### src/rtl/branch_resolve_ctrl_pkg.sv
// Shared constants for the branch resolution controller: the B-type opcode and recovery FSM states.
package branch_resolve_ctrl_pkg;

`ifndef Btype
`define Btype 7'b1100011
`endif

    localparam logic [6:0] BTYPE_OP = `Btype;

    typedef enum logic {
        RUN     = 1'b0,
        RECOVER = 1'b1
    } state_t;

endpackage

### src/rtl/branch_resolve_ctrl_pipe.sv
// br_pred_pipe: carries {valid, predicted-taken} for each fetched instruction from IF through ID to EXE.
// The pipe holds while stalled. A flush clears both valid bits.
module br_pred_pipe (
    input  logic clk,
    input  logic rst,
    input  logic stall,
    input  logic flush,
    input  logic valid_IF,
    input  logic pred_taken_IF,
    output logic v_exe,
    output logic p_exe
);
    logic v_id_reg;
    logic p_id_reg;
    logic v_exe_reg;
    logic p_exe_reg;

    always_ff @(posedge clk or posedge rst) begin
        if (rst) begin
            v_id_reg  <= 1'b0;
            p_id_reg  <= 1'b0;
            v_exe_reg <= 1'b0;
            p_exe_reg <= 1'b0;
        end else if (!stall) begin
            // Flush wins over the normal shift: both slots become bubbles.
            v_id_reg  <= flush ? 1'b0 : valid_IF;
            p_id_reg  <= pred_taken_IF;
            v_exe_reg <= flush ? 1'b0 : v_id_reg;
            p_exe_reg <= p_id_reg;
        end
    end

    assign v_exe = v_exe_reg;
    assign p_exe = p_exe_reg;
endmodule

### src/rtl/branch_resolve_ctrl.sv
// Branch resolution and recovery: compares the carried prediction with the EXE outcome, then flushes, redirects and trains the predictor.
// Optional performance counters are built only when PERF_CNT_EN is defined.
module branch_resolve_ctrl
    import branch_resolve_ctrl_pkg::*;
#(
    parameter int PC_W  = 32,
    parameter int CNT_W = 32
) (
    input  logic             clk,
    input  logic             rst,
    input  logic             Istall,
    input  logic             Dstall,
    input  logic             valid_IF,
    input  logic             pred_taken_IF,
    input  logic [6:0]       opcode_EXE,
    input  logic             jump_sel,
    input  logic [PC_W-1:0]  pc_EXE,
    input  logic [PC_W-1:0]  target_EXE,
    output logic             flush_IF,
    output logic             flush_ID,
    output logic             redirect,
    output logic [PC_W-1:0]  redirect_pc,
    output logic             upd_en,
    output logic             upd_taken,
    output logic [CNT_W-1:0] br_cnt,
    output logic [CNT_W-1:0] mis_cnt
);
    state_t state_reg;
    logic   stall;
    logic   v_exe;
    logic   p_exe;
    logic   is_br;
    logic   mis;
    logic   flush_now;
    logic   upd_fire;
    logic   upd_en_reg;
    logic   upd_taken_reg;

    assign stall = Istall | Dstall;

    br_pred_pipe u_pipe (
        .clk           (clk),
        .rst           (rst),
        .stall         (stall),
        .flush         (flush_now),
        .valid_IF      (valid_IF),
        .pred_taken_IF (pred_taken_IF),
        .v_exe         (v_exe),
        .p_exe         (p_exe)
    );

    assign is_br = v_exe & (opcode_EXE == BTYPE_OP);
    assign mis   = is_br & (p_exe != jump_sel);

    // In RECOVER the EXE slot is a bubble, so resolution is masked there.
    assign flush_now = (state_reg == RUN) & mis & ~stall;
    assign upd_fire  = (state_reg == RUN) & is_br & ~stall;

    assign flush_IF    = flush_now;
    assign flush_ID    = flush_now;
    assign redirect    = flush_now;
    assign redirect_pc = !flush_now ? '0 :
                         jump_sel   ? target_EXE : (pc_EXE + PC_W'(4));

    always_ff @(posedge clk or posedge rst) begin
        if (rst) begin
            state_reg     <= RUN;
            upd_en_reg    <= 1'b0;
            upd_taken_reg <= 1'b0;
        end else begin
            upd_en_reg    <= upd_fire;
            upd_taken_reg <= upd_fire & jump_sel;
            if (!stall) begin
                case (state_reg)
                    RUN:     if (mis) state_reg <= RECOVER;
                    RECOVER: state_reg <= RUN;
                    default: state_reg <= RUN;
                endcase
            end
        end
    end

    assign upd_en    = upd_en_reg;
    assign upd_taken = upd_taken_reg;

`ifdef PERF_CNT_EN
    // Slot 0 counts resolved branches, slot 1 counts mispredicts; both saturate.
    logic [1:0]       cnt_inc;
    logic [CNT_W-1:0] cnt_reg [2];

    assign cnt_inc = {flush_now, upd_fire};

    for (genvar gi = 0; gi < 2; gi++) begin : g_cnt
        always_ff @(posedge clk or posedge rst) begin
            if (rst)
                cnt_reg[gi] <= '0;
            else if (cnt_inc[gi] && (cnt_reg[gi] != {CNT_W{1'b1}}))
                cnt_reg[gi] <= cnt_reg[gi] + CNT_W'(1);
        end
    end

    assign br_cnt  = cnt_reg[0];
    assign mis_cnt = cnt_reg[1];
`else
    assign br_cnt  = '0;
    assign mis_cnt = '0;
`endif
endmodule

### config.mk
export PLATFORM = ihp-sg13g2
export DESIGN_NAME = branch_resolve_ctrl
export DESIGN_NICKNAME = d
export VERILOG_FILES = /design/src/rtl/branch_resolve_ctrl_pkg.sv /design/src/rtl/branch_resolve_ctrl_pipe.sv /design/src/rtl/branch_resolve_ctrl.sv
export SDC_FILE = /design/constraint.sdc
export NUM_CORES = 1
export LEC_CHECK = 0
export BUFFER_PORTS_ARGS = -buffer_cell sg13g2_buf_4
export CORE_UTILIZATION = 39
export CTS_CLUSTER_SIZE = 7
export DETAILED_ROUTE_END_ITERATION = 10
export PLACE_DENSITY = 0.78
export REMOVE_ABC_BUFFERS = 1
export SLEW_MARGIN = 5
export SYNTH_ARGS = -nofsm -noshare
export SYNTH_HDL_FRONTEND = slang
export SYNTH_SLANG_ARGS = --single-unit
### constraint.sdc
create_clock -name clk -period 2.8 [get_ports clk]
set_input_delay 0.84 -clock clk [delete_from_list [all_inputs] [get_ports clk]]
set_output_delay 0.84 -clock clk [all_outputs]
set_load 0.1 [all_outputs]
### ihp-sg13g2_excerpts/config.mk
# Some lines of ihp-sg13g2/config.mk
# The design's config.mk overrides what is set with ?=.
export DONT_USE_CELLS += \
sg13g2_lgcp_1 \
sg13g2_sighold \
sg13g2_slgcp_1 \
sg13g2_dfrbp_2
export CORE_MARGIN ?= 17.5
export PLACE_DENSITY ?= 0.65
export MIN_ROUTING_LAYER    ?= Metal2
export MAX_ROUTING_LAYER    ?= Metal5
### ihp-sg13g2_excerpts/tech.lef
# Some lines of ihp-sg13g2/lef/sg13g2_tech.lef
LAYER Metal2
  TYPE ROUTING ;
  DIRECTION VERTICAL ;
  PITCH 0.48 ;
  WIDTH 0.20 ;
END Metal2
LAYER Metal3
  TYPE ROUTING ;
  DIRECTION HORIZONTAL ;
  PITCH 0.42 ;
  WIDTH 0.20 ;
END Metal3
LAYER Metal4
  TYPE ROUTING ;
  DIRECTION VERTICAL ;
  PITCH 0.48 ;
  WIDTH 0.20 ;
END Metal4
LAYER Metal5
  TYPE ROUTING ;
  DIRECTION HORIZONTAL ;
  PITCH 0.42 ;
  WIDTH 0.20 ;
END Metal5
# Some lines of ihp-sg13g2/lef/sg13g2_stdcell.lef
SITE CoreSite
  CLASS CORE ;
  SIZE 0.48 BY 3.78 ;
END CoreSite
### ihp-sg13g2_excerpts/setRC.tcl
# Some lines of ihp-sg13g2/setRC.tcl
# Resistance in kohm and capacitance in pF, per um of wire. Final timing uses extracted values instead.
set_layer_rc -layer Metal2 -resistance 2.53519E-03 -capacitance 1.69121E-04
set_layer_rc -layer Metal3 -resistance 1.54329E-03 -capacitance 1.82832E-04
set_layer_rc -layer Metal4 -resistance 6.31424E-04 -capacitance 1.66454E-04
set_layer_rc -layer Metal5 -resistance 6.84051E-04 -capacitance 8.57431E-05
set_wire_rc -signal -resistance 2.07259E-03 -capacitance 1.73072E-04
set_wire_rc -clock -resistance 2.48603E-03 -capacitance 1.44812E-04
### ihp-sg13g2_excerpts/cells.lib
/* Parts of the Liberty data used for synthesis and timing (excerpt, values as in the source).
   Cells: for some kinds of gate, the type with the most instances after synthesis of the first run.
   Some cells of the worst setup path after layout of the first run are included. Some of that
   path's arcs have their delay table, in full. Where several tables fit an arc's edges, the slowest
   sets its delay; tables that set no delay on this path are left out. The other tables are samples,
   cut to their first index points. Other cells, attributes and tables are omitted. */
/* ihp-sg13g2/lib/sg13g2_stdcell_typ_1p20V_25C.lib */
library (sg13g2_stdcell_typ_1p20V_25C) {
  delay_model : table_lookup;
  capacitive_load_unit (1,pf);
  leakage_power_unit : "1pW";
  time_unit : "1ns";
  voltage_unit : "1V";
  nom_temperature : 25;
  nom_voltage : 1.2;
  operating_conditions (sg13g2_stdcell_typ_1p20V_25C) {
    process : 1;
    temperature : 25;
    voltage : 1.2;
  }
  power_lut_template (POWER_7x7ds1) {
    variable_1 : input_transition_time;
    variable_2 : total_output_net_capacitance;
  }
  lu_table_template (TIMING_DELAY_7x7ds1) {
    variable_1 : input_net_transition;
    variable_2 : total_output_net_capacitance;
  }
  cell (sg13g2_buf_1) {
    area : 7.2576;
    cell_leakage_power : 110.317;
    pin (X) {
      direction : "output";
      function : "A";
      internal_power () {
        related_pin : "A";
        rise_power (POWER_7x7ds1) {
          index_1 ("0.0186, 0.0966, 0.174");
          index_2 ("0.001, 0.0234, 0.039");
          values ( \
            "0.00571442, 0.00612442, 0.00611389", \
            "0.00544305, 0.00577911, 0.00585591", \
            "0.00548104, 0.00572757, 0.00573619" \
          );
        }
      }
    }
    pin (A) {
      direction : "input";
      capacitance : 0.00226339;
    }
  }
  cell (sg13g2_buf_16) {
    area : 45.36;
    pin (X) {
      direction : "output";
      function : "A";
      timing () {
        related_pin : "A";
        timing_sense : positive_unate;
        timing_type : combinational;
        cell_rise (TIMING_DELAY_7x7ds1) {
          index_1 ("0.0186, 0.0966, 0.174, 0.3294, 0.6408, 1.263, 2.5074");
          index_2 ("0.001, 0.3744, 0.624, 1.0368, 1.728, 2.88, 4.8");
          values ( \
            "0.0559696, 0.129942, 0.174003, 0.246122, 0.366899, 0.567565, 0.901839", \
            "0.09361, 0.168776, 0.212744, 0.284899, 0.405533, 0.606663, 0.940961", \
            "0.118026, 0.195208, 0.238981, 0.311206, 0.431669, 0.632459, 0.966917", \
            "0.153532, 0.234971, 0.278392, 0.350112, 0.470125, 0.670778, 1.00496", \
            "0.20233, 0.294003, 0.336776, 0.408536, 0.527923, 0.72739, 1.06152", \
            "0.267844, 0.375442, 0.419163, 0.490642, 0.60992, 0.808407, 1.14129", \
            "0.357741, 0.487835, 0.534002, 0.609052, 0.728364, 0.926306, 1.25873" \
          );
        }
      }
    }
    pin (A) {
      direction : "input";
      capacitance : 0.0170499;
    }
  }
  cell (sg13g2_nand2_1) {
    area : 7.2576;
    cell_leakage_power : 81.2456;
    pin (Y) {
      direction : "output";
      function : "!(A*B)";
      timing () {
        related_pin : "B";
        timing_sense : negative_unate;
        timing_type : combinational;
        cell_fall (TIMING_DELAY_7x7ds1) {
          index_1 ("0.0186, 0.0966, 0.174, 0.3294, 0.6408, 1.263, 2.5074");
          index_2 ("0.001, 0.0234, 0.039, 0.0648, 0.108, 0.18, 0.3");
          values ( \
            "0.0350609, 0.128175, 0.191859, 0.297118, 0.473446, 0.766725, 1.25585", \
            "0.0596944, 0.16506, 0.229528, 0.335047, 0.5114, 0.805367, 1.2942", \
            "0.0739712, 0.196359, 0.264002, 0.370969, 0.547623, 0.84148, 1.33094", \
            "0.0923331, 0.247586, 0.323694, 0.43819, 0.618674, 0.913244, 1.40263", \
            "0.116725, 0.327295, 0.421046, 0.55329, 0.750662, 1.05624, 1.54838", \
            "0.151386, 0.445147, 0.56843, 0.735453, 0.970356, 1.31214, 1.83084", \
            "0.202186, 0.606791, 0.781096, 1.00635, 1.30755, 1.72415, 2.31785" \
          );
        }
      }
    }
    pin (A) {
      direction : "input";
      capacitance : 0.00288593;
    }
    pin (B) {
      direction : "input";
      capacitance : 0.00297812;
    }
  }
  cell (sg13g2_nor2_1) {
    area : 7.2576;
    cell_leakage_power : 82.9235;
    pin (Y) {
      direction : "output";
      function : "!(A+B)";
    }
    pin (A) {
      direction : "input";
      capacitance : 0.00304068;
    }
    pin (B) {
      direction : "input";
      capacitance : 0.00291906;
    }
  }
  cell (sg13g2_xor2_1) {
    area : 14.5152;
    pin (X) {
      direction : "output";
      function : "(A^B)";
      timing () {
        related_pin : "B";
        timing_sense : positive_unate;
        timing_type : combinational;
        when : "!A";
        cell_rise (TIMING_DELAY_7x7ds1) {
          index_1 ("0.0186, 0.0966, 0.174, 0.3294, 0.6408, 1.263, 2.5074");
          index_2 ("0.001, 0.0234, 0.039, 0.0648, 0.108, 0.18, 0.3");
          values ( \
            "0.0748588, 0.203347, 0.292217, 0.440351, 0.688996, 1.10486, 1.79748", \
            "0.106176, 0.236836, 0.326459, 0.474968, 0.723575, 1.1395, 1.83238", \
            "0.127468, 0.258204, 0.347816, 0.496313, 0.745252, 1.16054, 1.85355", \
            "0.158904, 0.289961, 0.379787, 0.528071, 0.776976, 1.1926, 1.8856", \
            "0.203132, 0.33678, 0.426962, 0.574869, 0.823816, 1.23898, 1.93141", \
            "0.26273, 0.40308, 0.493507, 0.641577, 0.890709, 1.30495, 1.99694", \
            "0.338786, 0.497061, 0.586137, 0.734581, 0.983348, 1.39776, 2.08997" \
          );
        }
      }
    }
    pin (A) {
      direction : "input";
      capacitance : 0.00574527;
    }
    pin (B) {
      direction : "input";
      capacitance : 0.00513561;
    }
  }
}
Use of the excerpt's cells after synthesis of the first run.
Cells by type: buf_1 (count 77, area 558.8 µm²); nand2_1 (count 36, area 261.3 µm²); nor2_1 (count 27, area 196.0 µm²); xor2_1 (count 13, area 188.7 µm²); types not in the excerpt (20) (count 124, area 1540.3 µm²); total (count 277, area 2745.1 µm²).

Cell delays on the worst setup path of the routed design of the first run. Loads are pin plus wire capacitance. Wire resistance can move a delay away from a plain table lookup.

Path type: input -> output. Input arrival: 0.8400 ns.

Arcs: buf_16 (timing arc A to X, edge in and out rise to rise, input wire delay 0.0004 ns, input transition 0.0007 ns, load 0.0090 pF, arc delay 0.0489 ns); buf_1 (timing arc A to X, edge in and out rise to rise, input wire delay 0.0001 ns, input transition 0.0155 ns, load 0.0067 pF, arc delay 0.0652 ns); and2_1 (timing arc A to X, edge in and out rise to rise, input wire delay 0.0001 ns, input transition 0.0362 ns, load 0.0099 pF, arc delay 0.1008 ns); nand4_1 (timing arc D to Y, edge in and out rise to fall, input wire delay 0.0002 ns, input transition 0.0518 ns, load 0.0042 pF, arc delay 0.1193 ns); buf_2 (timing arc A to X, edge in and out fall to fall, input wire delay 0.0000 ns, input transition 0.0929 ns, load 0.0236 pF, arc delay 0.1262 ns); buf_1 (timing arc A to X, edge in and out fall to fall, input wire delay 0.0008 ns, input transition 0.0495 ns, load 0.0174 pF, arc delay 0.1063 ns); nor3_1 (timing arc B to Y, edge in and out fall to rise, input wire delay 0.0002 ns, input transition 0.0623 ns, load 0.0089 pF, arc delay 0.1563 ns); xor2_1 (timing arc B to X, edge in and out rise to rise, input wire delay 0.0002 ns, input transition 0.1462 ns, load 0.0065 pF, arc delay 0.1520 ns); nand2_1 (timing arc B to Y, edge in and out rise to fall, input wire delay 0.0001 ns, input transition 0.0812 ns, load 0.0040 pF, arc delay 0.0686 ns); a21oi_1 (timing arc A2 to Y, edge in and out fall to rise, input wire delay 0.0000 ns, input transition 0.0545 ns, load 0.0102 pF, arc delay 0.1226 ns); buf_8 (timing arc A to X, edge in and out rise to rise, input wire delay 0.0001 ns, input transition 0.1100 ns, load 0.1041 pF, arc delay 0.1378 ns).

Data arrival time: 2.0481 ns. Data required time: 1.9600 ns. Path slack: -0.0881 ns.

==> flow_metrics.env, run 1 <==
export IMPL_first_pass_iters=4
export IMPL_wl_per_cell_um=25.9
export IMPL_max_freq_ghz=0.346
export IMPL_ys_warn_count=1
export IMPL_yosys_most_used_dff="dfrbpq_1"
export IMPL_path_clk_slew_ns=0.03
export IMPL_fin_nets=525
export IMPL_cts_made_buffers=3
export IMPL_numPortBuffers=114
export IMPL_tritoncts="built"
export IMPL_drc=0
export IMPL_area_growth_pct=101
export IMPL_cts_buffer_depth=2
export IMPL_die_width_um=119
export IMPL_final_cells=446
export IMPL_relSlewSlack_pct=87.9
export IMPL_yosysSeqAreaShare_pct=12.5
export IMPL_place_gp_congestion=0.597
export IMPL_crit_path_end_kind="output pin"
export IMPL_total_power_mw=0.544
export IMPL_hold_path_class="register to register"
export IMPL_r2r_end="u_pipe.v_id_reg"
export IMPL_crit_required_ns=1.96
export IMPL_diodes=0
export IMPL_core_area_um2=6630
export IMPL_tightest_slew_ns=0.302
export IMPL_grt_pass1_vias=2088
export IMPL_num_rows=21
export IMPL_synth_cell_area_um2=2750
export IMPL_r2r_slack_ns=1.69
export IMPL_grt_pass1_wl_mm=14.8
export IMPL_drt_iter0_drc=151
export IMPL_cts_max_level=1
export IMPL_synth_seq_cells=7
export IMPL_num_tap_cells=0
export IMPL_cts_hold_fix_buffers=0
export IMPL_crit_path_start_kind="primary input"
export IMPL_maxSlewViolCount=0
export IMPL_hold_depth=2
export IMPL_grtUsageTotal_pct=9.26
export IMPL_cp_max_fo=4
export IMPL_synth_avg_cell_area_um2=9.91
export IMPL_antenna_found_initial=0
export IMPL_final_min_clock_period_ns=2.89
export IMPL_violations="negative setup slack"
export IMPL_min_to="u_pipe.v_exe"
export IMPL_fin_skew_ns=0.000312
export IMPL_dieArea_um2=14100
export IMPL_cts_sinks=7
export IMPL_pre_cts_slack_ns=-0.115
export IMPL_dp_cells=423
export IMPL_fin_crit_sh_pct=103
export IMPL_r2r_start="state_reg"
export IMPL_grt_setup_unrepaired="true"
export IMPL_timing_worst_setup_path_type="primary input to output pin"
export IMPL_worstPathArrival_ns=2.05
export IMPL_min_from="u_pipe.v_id_reg"
export IMPL_start_util_pct=41.4
export IMPL_dr_total_vias=2190
export IMPL_grt_max_degree=9
export IMPL_via_per_inst=4.91
export IMPL_finalWorstSetupSlack_ns=-0.0881
export IMPL_setup_viol=7
export IMPL_postRouteAntennaNets=0
export IMPL_synthCells=277
export IMPL_die_y_um=119
export IMPL_io_pins=179
export IMPL_p_leak_nw=132
export IMPL_overflow=0
export IMPL_ff2ff_path_depth=9
export IMPL_hold_viol_final=0
export IMPL_holdWs_ns=0.295
export IMPL_power_density_nw_per_um2=98.6
export IMPL_maxCapViolCount=0
export IMPL_synth_cell_types=24
export IMPL_place_hpwl_mm=8.69
export IMPL_clockRootBuffer="buf_4"
export IMPL_drive_gt1_share_pct=37.4
export IMPL_status="complete, but fails checks"
export IMPL_wirelength_mm=11.6
export IMPL_fin_tns_setup_ns=-0.310
export IMPL_max_vdd_ir_drop_uv=1040
export IMPL_drv_fanout=0
export IMPL_insertion_delay_ns=0.16
## area by class of cell
class | count | area, µm²
Timing Repair Buffer | 180 | 2660
Fill cell | 279 | 1110
Sequential cell | 7 | 343
Multi-Input combinational cell | 180 | 1940
Inverter | 11 | 61.7
Clock buffer | 3 | 43.5
Tie cell | 64 | 464
Clock inverter | 1 | 5.44
## per-layer routing
layer	global-route usage, %	wire, µm	vias up
Metal1	-	-	1125
Metal2	24.6	6760	997
Metal3	13.8	4430	68
Metal4	0	362	0
Metal5	0	0	-
## critical path, stage by stage
cell,delay [ns]
buf_16,0.05
buf_1,0.07
and2_1,0.10
nand4_1,0.12
buf_2,0.13
buf_1,0.11
nor3_1,0.16
xor2_1,0.15
nand2_1,0.07
a21oi_1,0.12
buf_8,0.14
## cell families (layout without fill, tap and decap cells)
family	Yosys count	in the layout	synth area share, %
and+or+nand+nor	113	113	35.7
buffers and inverters	89	195	22.9
AOI/OAI and AO/OA	38	38	13.1
muxes	2	2	1.32
xor gates and xnor gates	27	27	14.3
other	1	64	0.264
DFF	7	7	12.5
## power by group
part           internal, mW  switching, mW
clock network        0.0402         0.0245
logic                0.0974          0.231
registers             0.147        0.00392
total                 0.284          0.260
## synth_stat cells (7+ instances only)
master    instances  area (µm²)
a21oi_1          21         191
and2_1           10        90.7
buf_1            77         559
dfrbpq_1          7         343
inv_1            11        59.9
nand2_1          36         261
nand3_1          14         127
nor2_1           27         196
o21ai_1          12         109
xnor2_1          14         203
xor2_1           13         189
## cell usage in the layout, fill, tap and decap left out, types with 4 or more instances in the layout
master     n
nand2_1   35
tielo     64
nor2_2    13
inv_1     11
nand3_1   14
buf_2      9
o21ai_1   12
buf_1     52
nor2_1    14
and2_1     9
a21oi_1   11
nand4_1    6
dfrbpq_1   7
xor2_1    13
xnor2_1   14
a21oi_2   10
buf_4     77
buf_8     42
nor4_2     4
and4_1     5
nor3_2     4
## how the worst max path moves through the flow
stage | start | end
5_1_grt | pc_EXE[19] | redirect_pc[29]
3_3_place_gp | pc_EXE[5] | redirect_pc[19]
4_1_cts | pc_EXE[11] | redirect_pc[29]
3_5_place_dp | pc_EXE[5] | redirect_pc[29]
6_report | pc_EXE[11] | redirect_pc[18]
2_1_floorplan | jump_sel | redirect_pc[10]
## stage by stage
stage                     util, %  area [µm²]
after floorplan                 -        2630
after global placement       70.2        4660
after detailed placement     70.2        4660
after CTS                    74.7        4950
after global routing         83.3        5520
final                        83.3        5520
## timing repair
item | in CTS | in global routing
setup endpoints to repair | 21 | 31
pin swaps | 13 | 25
gates resized for setup | 26 | 67
setup buffers | 7 | 12
hold endpoints to repair | 0 | 0
Power figures use the tool's default switching activity.
==> inputs of run 2 (changes only) <==
Settings changed: ABC_AREA set to 1, CORE_MARGIN set to 20, CORE_UTILIZATION 39 to 38, PLACE_DENSITY 0.78 to 0.79.
==> flow_metrics.env, run 2 <==
export IMPL_synth_commonest_cells="buf_1, a21oi_1, o21ai_1, inv_1, nand2_1"
export IMPL_regArea_um2=343
export IMPL_crit_path_start_kind="primary input"
export IMPL_r2r_slack_ns=1.70
export IMPL_numPortBuffers=114
export IMPL_drc=0
export IMPL_dieArea_um2=14900
export IMPL_place_gp_congestion=0.613
export IMPL_violations="negative setup slack"
export IMPL_cts_sinks=7
export IMPL_drive_gt1_share_pct=42.7
export IMPL_antenna_found_initial=0
export IMPL_finalWorstSetupSlack_ns=-0.927
export IMPL_min_to="u_pipe.v_exe"
export IMPL_min_from="u_pipe.v_id_reg"
export IMPL_cpPeakStageDelay_ns=0.19
export IMPL_start_util_pct=41.4
export IMPL_dr_wl_metal4_um=338
export IMPL_wirelength_mm=11.8
export IMPL_nFillCells=224
export IMPL_cts_made_buffers=3
export IMPL_synth_compound_area_share_pct=23.5
export IMPL_tritoncts="built"
export IMPL_diodes=0
export IMPL_synth_avg_cell_area_um2=9.81
export IMPL_fin_crit_sh_pct=133
export IMPL_yosysTopAreaCell="buf_1"
export IMPL_dp_cells=407
export IMPL_yosys_area_share_xor_xnor_pct=13.1
export IMPL_crit_slowest_cell="nand4_1"
export IMPL_dr_total_vias=2074
export IMPL_r2r_start="state_reg"
export IMPL_first_pass_iters=4
export IMPL_power_density_nw_per_um2=97.6
export IMPL_maxSlewViolCount=0
export IMPL_via_per_inst=4.81
export IMPL_die_width_um=122
export IMPL_synth_top_area_share_pct=20.8
export IMPL_synthCells=260
export IMPL_fin_tns_setup_ns=-13.56
export IMPL_relSlewSlack_pct=92.3
export IMPL_synthTopCellsByArea="buf_1, dfrbpq_1, a21oi_1, o21ai_1, xnor2_1"
export IMPL_max_freq_ghz=0.268
export IMPL_die_y_um=122
export IMPL_synth_comb_area_leader="buffers and inverters"
export IMPL_synth_simple_area_share_pct=20.3
export IMPL_max_vdd_ir_drop_uv=1150
export IMPL_yosysMostFrequentCell="buf_1"
export IMPL_synth_cell_types=22
export IMPL_crit_chain="buf_16 > nand3_1 > nor3_2 > nand4_1 > nor3_2 > nand4_1 > buf_2 > nor3_2 > nand4_1 > nor3_2 > nand4_1 > buf_4 > buf_8 > buf_8 > nor2_2 > nand2_2 > xor2_1 > a21oi_2 > buf_8"
export IMPL_ff2ff_path_depth=10
export IMPL_route_metal3_wl_mm=4.50
export IMPL_fin_skew_ns=0.00236
export IMPL_path_clk_slew_ns=0.04
export IMPL_p_leak_nw=123
export IMPL_ys_warn_count=1
export IMPL_routedLengthmetal2_mm=6.99
export IMPL_area_growth_pct=108
export IMPL_num_tap_cells=0
export IMPL_r2r_end="u_pipe.v_exe"
export IMPL_muxShareOfSynthArea_pct=1.42
export IMPL_grt_setup_unrepaired="true"
export IMPL_grt_pass1_vias=2243
export IMPL_yosysSeqAreaShare_pct=13.4
export IMPL_final_min_clock_period_ns=3.73
export IMPL_status="complete, but fails checks"
export IMPL_grtUsageTotal_pct=10.9
export IMPL_cts_hold_fix_buffers=0
export IMPL_worstPathArrival_ns=2.89
export IMPL_fin_nets=510
export IMPL_hold_depth=2
export IMPL_setup_viol=21
export IMPL_crit_required_ns=1.96
export IMPL_maxCapViolCount=0
export IMPL_timing_worst_setup_path_type="primary input to output pin"
export IMPL_clockRootBuffer="buf_4"
export IMPL_overflow=0
export IMPL_multi_input_area_um2=1670
export IMPL_postRouteAntennaNets=0
export IMPL_grt_max_degree=9
export IMPL_insertion_delay_ns=0.16
export IMPL_synth_cell_area_um2=2550
export IMPL_yosys_most_used_dff="dfrbpq_1"
export IMPL_drv_fanout=0
export IMPL_wl_per_cell_um=27.4
export IMPL_most_common_layout_cells="buf_4, tielo, buf_1"
export IMPL_num_rows=20
export IMPL_final_cells=431
export IMPL_core_area_um2=6170
export IMPL_crit_path_end_kind="output pin"
export IMPL_hold_path_class="register to register"
export IMPL_drt_iter0_drc=115
export IMPL_cts_max_level=1
export IMPL_cts_buffer_depth=2
export IMPL_hold_viol_final=0
export IMPL_io_pins=179
export IMPL_layout_commonest_cell="buf_4"
export IMPL_grt_pass1_wl_mm=17.3
export IMPL_cp_max_fo=2
export IMPL_total_power_mw=0.517
export IMPL_synth_seq_cells=7
export IMPL_place_hpwl_mm=9.14
export IMPL_tightest_slew_ns=0.194
## run 2: changes by cell type after synthesis, moves of 4 or more
cell / previous run / this run
xor2_1: 13 / 3
nor2_1: 27 / 8
nand2_1: 36 / 21
inv_1: 11 / 28
xnor2_1: 14 / 20
and2_1: 10 / 0
and4_1: 6 / 0
nor3_2: 0 / 5
nand3_1: 14 / 5
buf_1: 77 / 73
o21ai_1: 12 / 33
a21oi_1: 21 / 33
nand2b_1: 0 / 4
## run 2: what timing repair did
| item | 4_1_cts | 5_1_grt |
|---|---|---|
| gates cloned | 0 | 0 |
| endpoints found under the setup margin | 27 | 30 |
| pin swaps | 7 | 13 |
| gates resized for setup | 60 | 30 |
| setup buffers | 66 | 8 |
## run 2: final cells by class
cell class / count / area share [%]
timing repair buffer: 180 / 49.3
multi-input combinational: 148 / 31.6
tie: 64 / 8.77
sequential: 7 / 6.47
inverter: 28 / 2.95
clock buffer: 3 / 0.822
clock inverter: 1 / 0.103
## run 2: power by group
group / switching [mW] / total (mW) / internal, mW
Combinational: 0.223 / 0.301 / 0.0783
Sequential: 0.00373 / 0.150 / 0.147
Clock: 0.0252 / 0.0655 / 0.0402
Total: 0.252 / 0.517 / 0.265
## run 2: worst max-delay path by stage
stage               from               to  slack (ns)  depth (start not counted)
3_5_place_dp   pc_EXE[4]  redirect_pc[31]       -0.85                         17
6_report       pc_EXE[4]  redirect_pc[30]       -0.93                         19
2_1_floorplan     Istall  redirect_pc[10]       -1.58                          9
4_1_cts        pc_EXE[4]  redirect_pc[31]       -0.81                         17
5_1_grt        pc_EXE[4]  redirect_pc[30]       -1.06                         19
3_3_place_gp   pc_EXE[4]  redirect_pc[29]       -0.72                         16
## run 2: cell families after synthesis
family / after synthesis
other: 1
flip-flops: 7
AO/OA/AOI/OAI: 66
multiplexers: 2
AND/OR/NAND/NOR: 57
XOR/XNOR: 23
buffers and inverters: 104
## run 2: routing by layer
layer   vias up  part of all wire [%]  GRT usage (%)
Metal4        0                   2.9              0
Metal2      959                    59           31.2
Metal3       57                    38           14.4
Metal5        -                     0              0
Metal1     1058                     -              -
## run 2: worst max-delay path: cells and delay by family
kind                   cells  cell delay (ns)
AND/OR/NAND/NOR           11             1.32
buffers and inverters      6             0.53
XOR/XNOR                   1             0.11
AO/OA/AOI/OAI              1             0.08
## run 2: per-stage QoR
| stage | area, µm² | setup WS (ns) | utilization, % | hold slack, ns |
|---|---|---|---|---|
| 2_1_floorplan | 2450 | -1.58 | - | 0.272 |
| 3_3_place_gp | 4520 | -0.724 | 73.2 | 0.284 |
| 3_5_place_dp | 4520 | -0.854 | 73.2 | 0.288 |
| 4_1_cts | 5350 | -0.808 | 86.7 | 0.296 |
| 5_1_grt | 5300 | -1.06 | 85.9 | 0.315 |
| 6_report | 5300 | -0.927 | 85.9 | 0.294 |
==> inputs of run 3 (changes only) <==
Settings changed: REMOVE_ABC_BUFFERS 1 to unset.
==> flow_metrics.env, run 3 (synthesis gave the netlist of run 2 again) <==
export IMPL_power_density_nw_per_um2=97.9
export IMPL_hold_viol_final=0
export IMPL_core_area_um2=6170
export IMPL_grt_max_degree=9
export IMPL_ff2ff_path_depth=9
export IMPL_crit_slowest_cell="nand4_1"
export IMPL_die_width_um=122
export IMPL_cts_sinks=7
export IMPL_num_tap_cells=0
export IMPL_cts_hold_fix_buffers=0
export IMPL_crit_required_ns=1.96
export IMPL_cp_depth=20
export IMPL_num_rows=20
export IMPL_diodes=0
export IMPL_wirelength_mm=12.8
export IMPL_cts_max_level=1
export IMPL_dpl_cell_area_um2=4660
export IMPL_violations="negative setup slack"
export IMPL_p_leak_nw=119
export IMPL_r2r_slack_ns=1.77
export IMPL_crit_top_cell="nor3_2"
export IMPL_holdWs_ns=0.311
export IMPL_insertion_delay_ns=0.16
export IMPL_grt_pass1_vias=2275
export IMPL_status="complete, but fails checks"
export IMPL_tightest_slew_ns=0.211
export IMPL_clockRootBuffer="buf_4"
export IMPL_via_per_inst=5.21
export IMPL_dr_total_vias=2306
export IMPL_overflow=0
export IMPL_r2r_start="state_reg"
export IMPL_grt_setup_unrepaired="true"
export IMPL_hold_path_class="register to register"
export IMPL_area_growth_pct=110
export IMPL_crit_path_start_kind="primary input"
export IMPL_most_common_layout_cells="buf_4, tielo, buf_1"
export IMPL_fin_skew_ns=0.000486
export IMPL_cp_endpoint="redirect_pc[28]"
export IMPL_finish_utilization_pct=86.9
export IMPL_numPortBuffers=114
export IMPL_path_buf_inv=7
export IMPL_fin_nets=522
export IMPL_place_hpwl_mm=9.56
export IMPL_drv_fanout=0
export IMPL_fin_crit_sh_pct=136
export IMPL_max_vdd_ir_drop_uv=776
export IMPL_postRouteAntennaNets=0
export IMPL_place_gp_congestion=0.609
export IMPL_start_util_pct=41.4
export IMPL_cp_max_fo=4
export IMPL_startpoint="pc_EXE[2]"
export IMPL_cpPeakStageDelay_ns=0.21
export IMPL_worstPathArrival_ns=2.96
export IMPL_maxCapViolCount=0
export IMPL_path_clk_slew_ns=0.03
export IMPL_antenna_found_initial=0
export IMPL_wl_per_cell_um=28.8
export IMPL_maxSlewViolCount=0
export IMPL_crit_chain="buf_16 > nand3_1 > buf_2 > nor3_2 > nand4_1 > nor3_2 > nand4_1 > buf_2 > nor3_2 > nand4_1 > buf_2 > nor3_2 > nand4_1 > buf_2 > nor3_2 > nand2_2 > buf_1 > o21ai_1 > a21oi_2 > buf_8"
export IMPL_drive_gt1_share_pct=43.8
export IMPL_io_pins=179
export IMPL_crit_path_end_kind="output pin"
export IMPL_die_y_um=122
export IMPL_timing_worst_setup_path_type="primary input to output pin"
export IMPL_final_area_um2=5360
export IMPL_dieArea_um2=14900
export IMPL_drt_iter0_drc=168
export IMPL_fin_tns_setup_ns=-16.16
export IMPL_dp_cells=411
export IMPL_max_freq_ghz=0.263
export IMPL_cts_made_buffers=3
export IMPL_r2r_end="u_pipe.v_id_reg"
export IMPL_drc=0
export IMPL_relSlewSlack_pct=91.6
export IMPL_grt_pass1_wl_mm=18.4
export IMPL_cp_top_family="simple AND/OR/NAND/NOR gates"
export IMPL_cts_buffer_depth=2
export IMPL_grtUsageTotal_pct=11.7
export IMPL_layout_commonest_cell="buf_4"
export IMPL_first_pass_iters=5
export IMPL_tritoncts="built"
export IMPL_setup_viol=25
export IMPL_finalWorstSetupSlack_ns=-0.998
export IMPL_final_cells=443
export IMPL_final_min_clock_period_ns=3.80
[run 3: stage by stage]
step	total power [mW]	worst slack, ns
3_3_place_gp	0.435	-0.778
4_1_cts	0.512	-0.760
3_5_place_dp	0.437	-0.845
2_1_floorplan	0.377	-1.16
6_report	0.525	-0.998
5_1_grt	0.546	-1.18
[run 3: repair_timing]
action | CTS | global route
setup endpoints to repair | 17 | 32
resized for setup | 40 | 24
setup buffers | 43 | 5
pin swaps | 5 | 15
cloned | 0 | 0
[run 3: final cells by class]
class | instances | area, µm²
timing repair buffer | 192 | 2620
multi-input combinational | 148 | 1720
fill | 222 | 811
tie | 64 | 464
sequential | 7 | 343
inverter | 28 | 154
clock buffer | 3 | 43.5
clock inverter | 1 | 5.44
[run 3: worst reg2reg max path, stage by stage (launching register included)]
cell,delay [ns]
dfrbpq_1,0.17
inv_1,0.06
nand2_1,0.07
nor3_1,0.13
nand2_2,0.10
inv_1,0.06
nand2_2,0.06
buf_2,0.13
nand3_1,0.07
o21ai_1,0.06
[run 3: layer usage]
layer | vias to the layer above | wire, µm | GRT usage [%] | share of wire [%]
Metal2 | 1067 | 6730 | 31.6 | 53
Metal5 | - | 11 | 0 | 0.086
Metal4 | 4 | 905 | 0.553 | 7.1
Metal3 | 149 | 5130 | 16.5 | 40
Metal1 | 1086 | - | - | -
[run 3: report_power, final]
group | total, mW | switching, mW | internal [mW]
Combinational | 0.309 | 0.228 | 0.0814
Clock | 0.0653 | 0.0251 | 0.0402
Sequential | 0.150 | 0.00362 | 0.147
[run 3: worst min-delay path by stage]
stage,from,end,slack [ns],cells past startpoint
floorplan,u_pipe.v_id_reg,u_pipe.v_exe,0.27,2
global placement,u_pipe.v_id_reg,u_pipe.v_exe,0.28,2
detailed placement,u_pipe.v_exe,u_pipe.v_exe,0.29,2
CTS,u_pipe.v_exe,u_pipe.v_exe,0.30,2
global route,u_pipe.p_id_reg,u_pipe.p_exe,0.33,1
finish,u_pipe.v_exe,u_pipe.v_exe,0.31,2
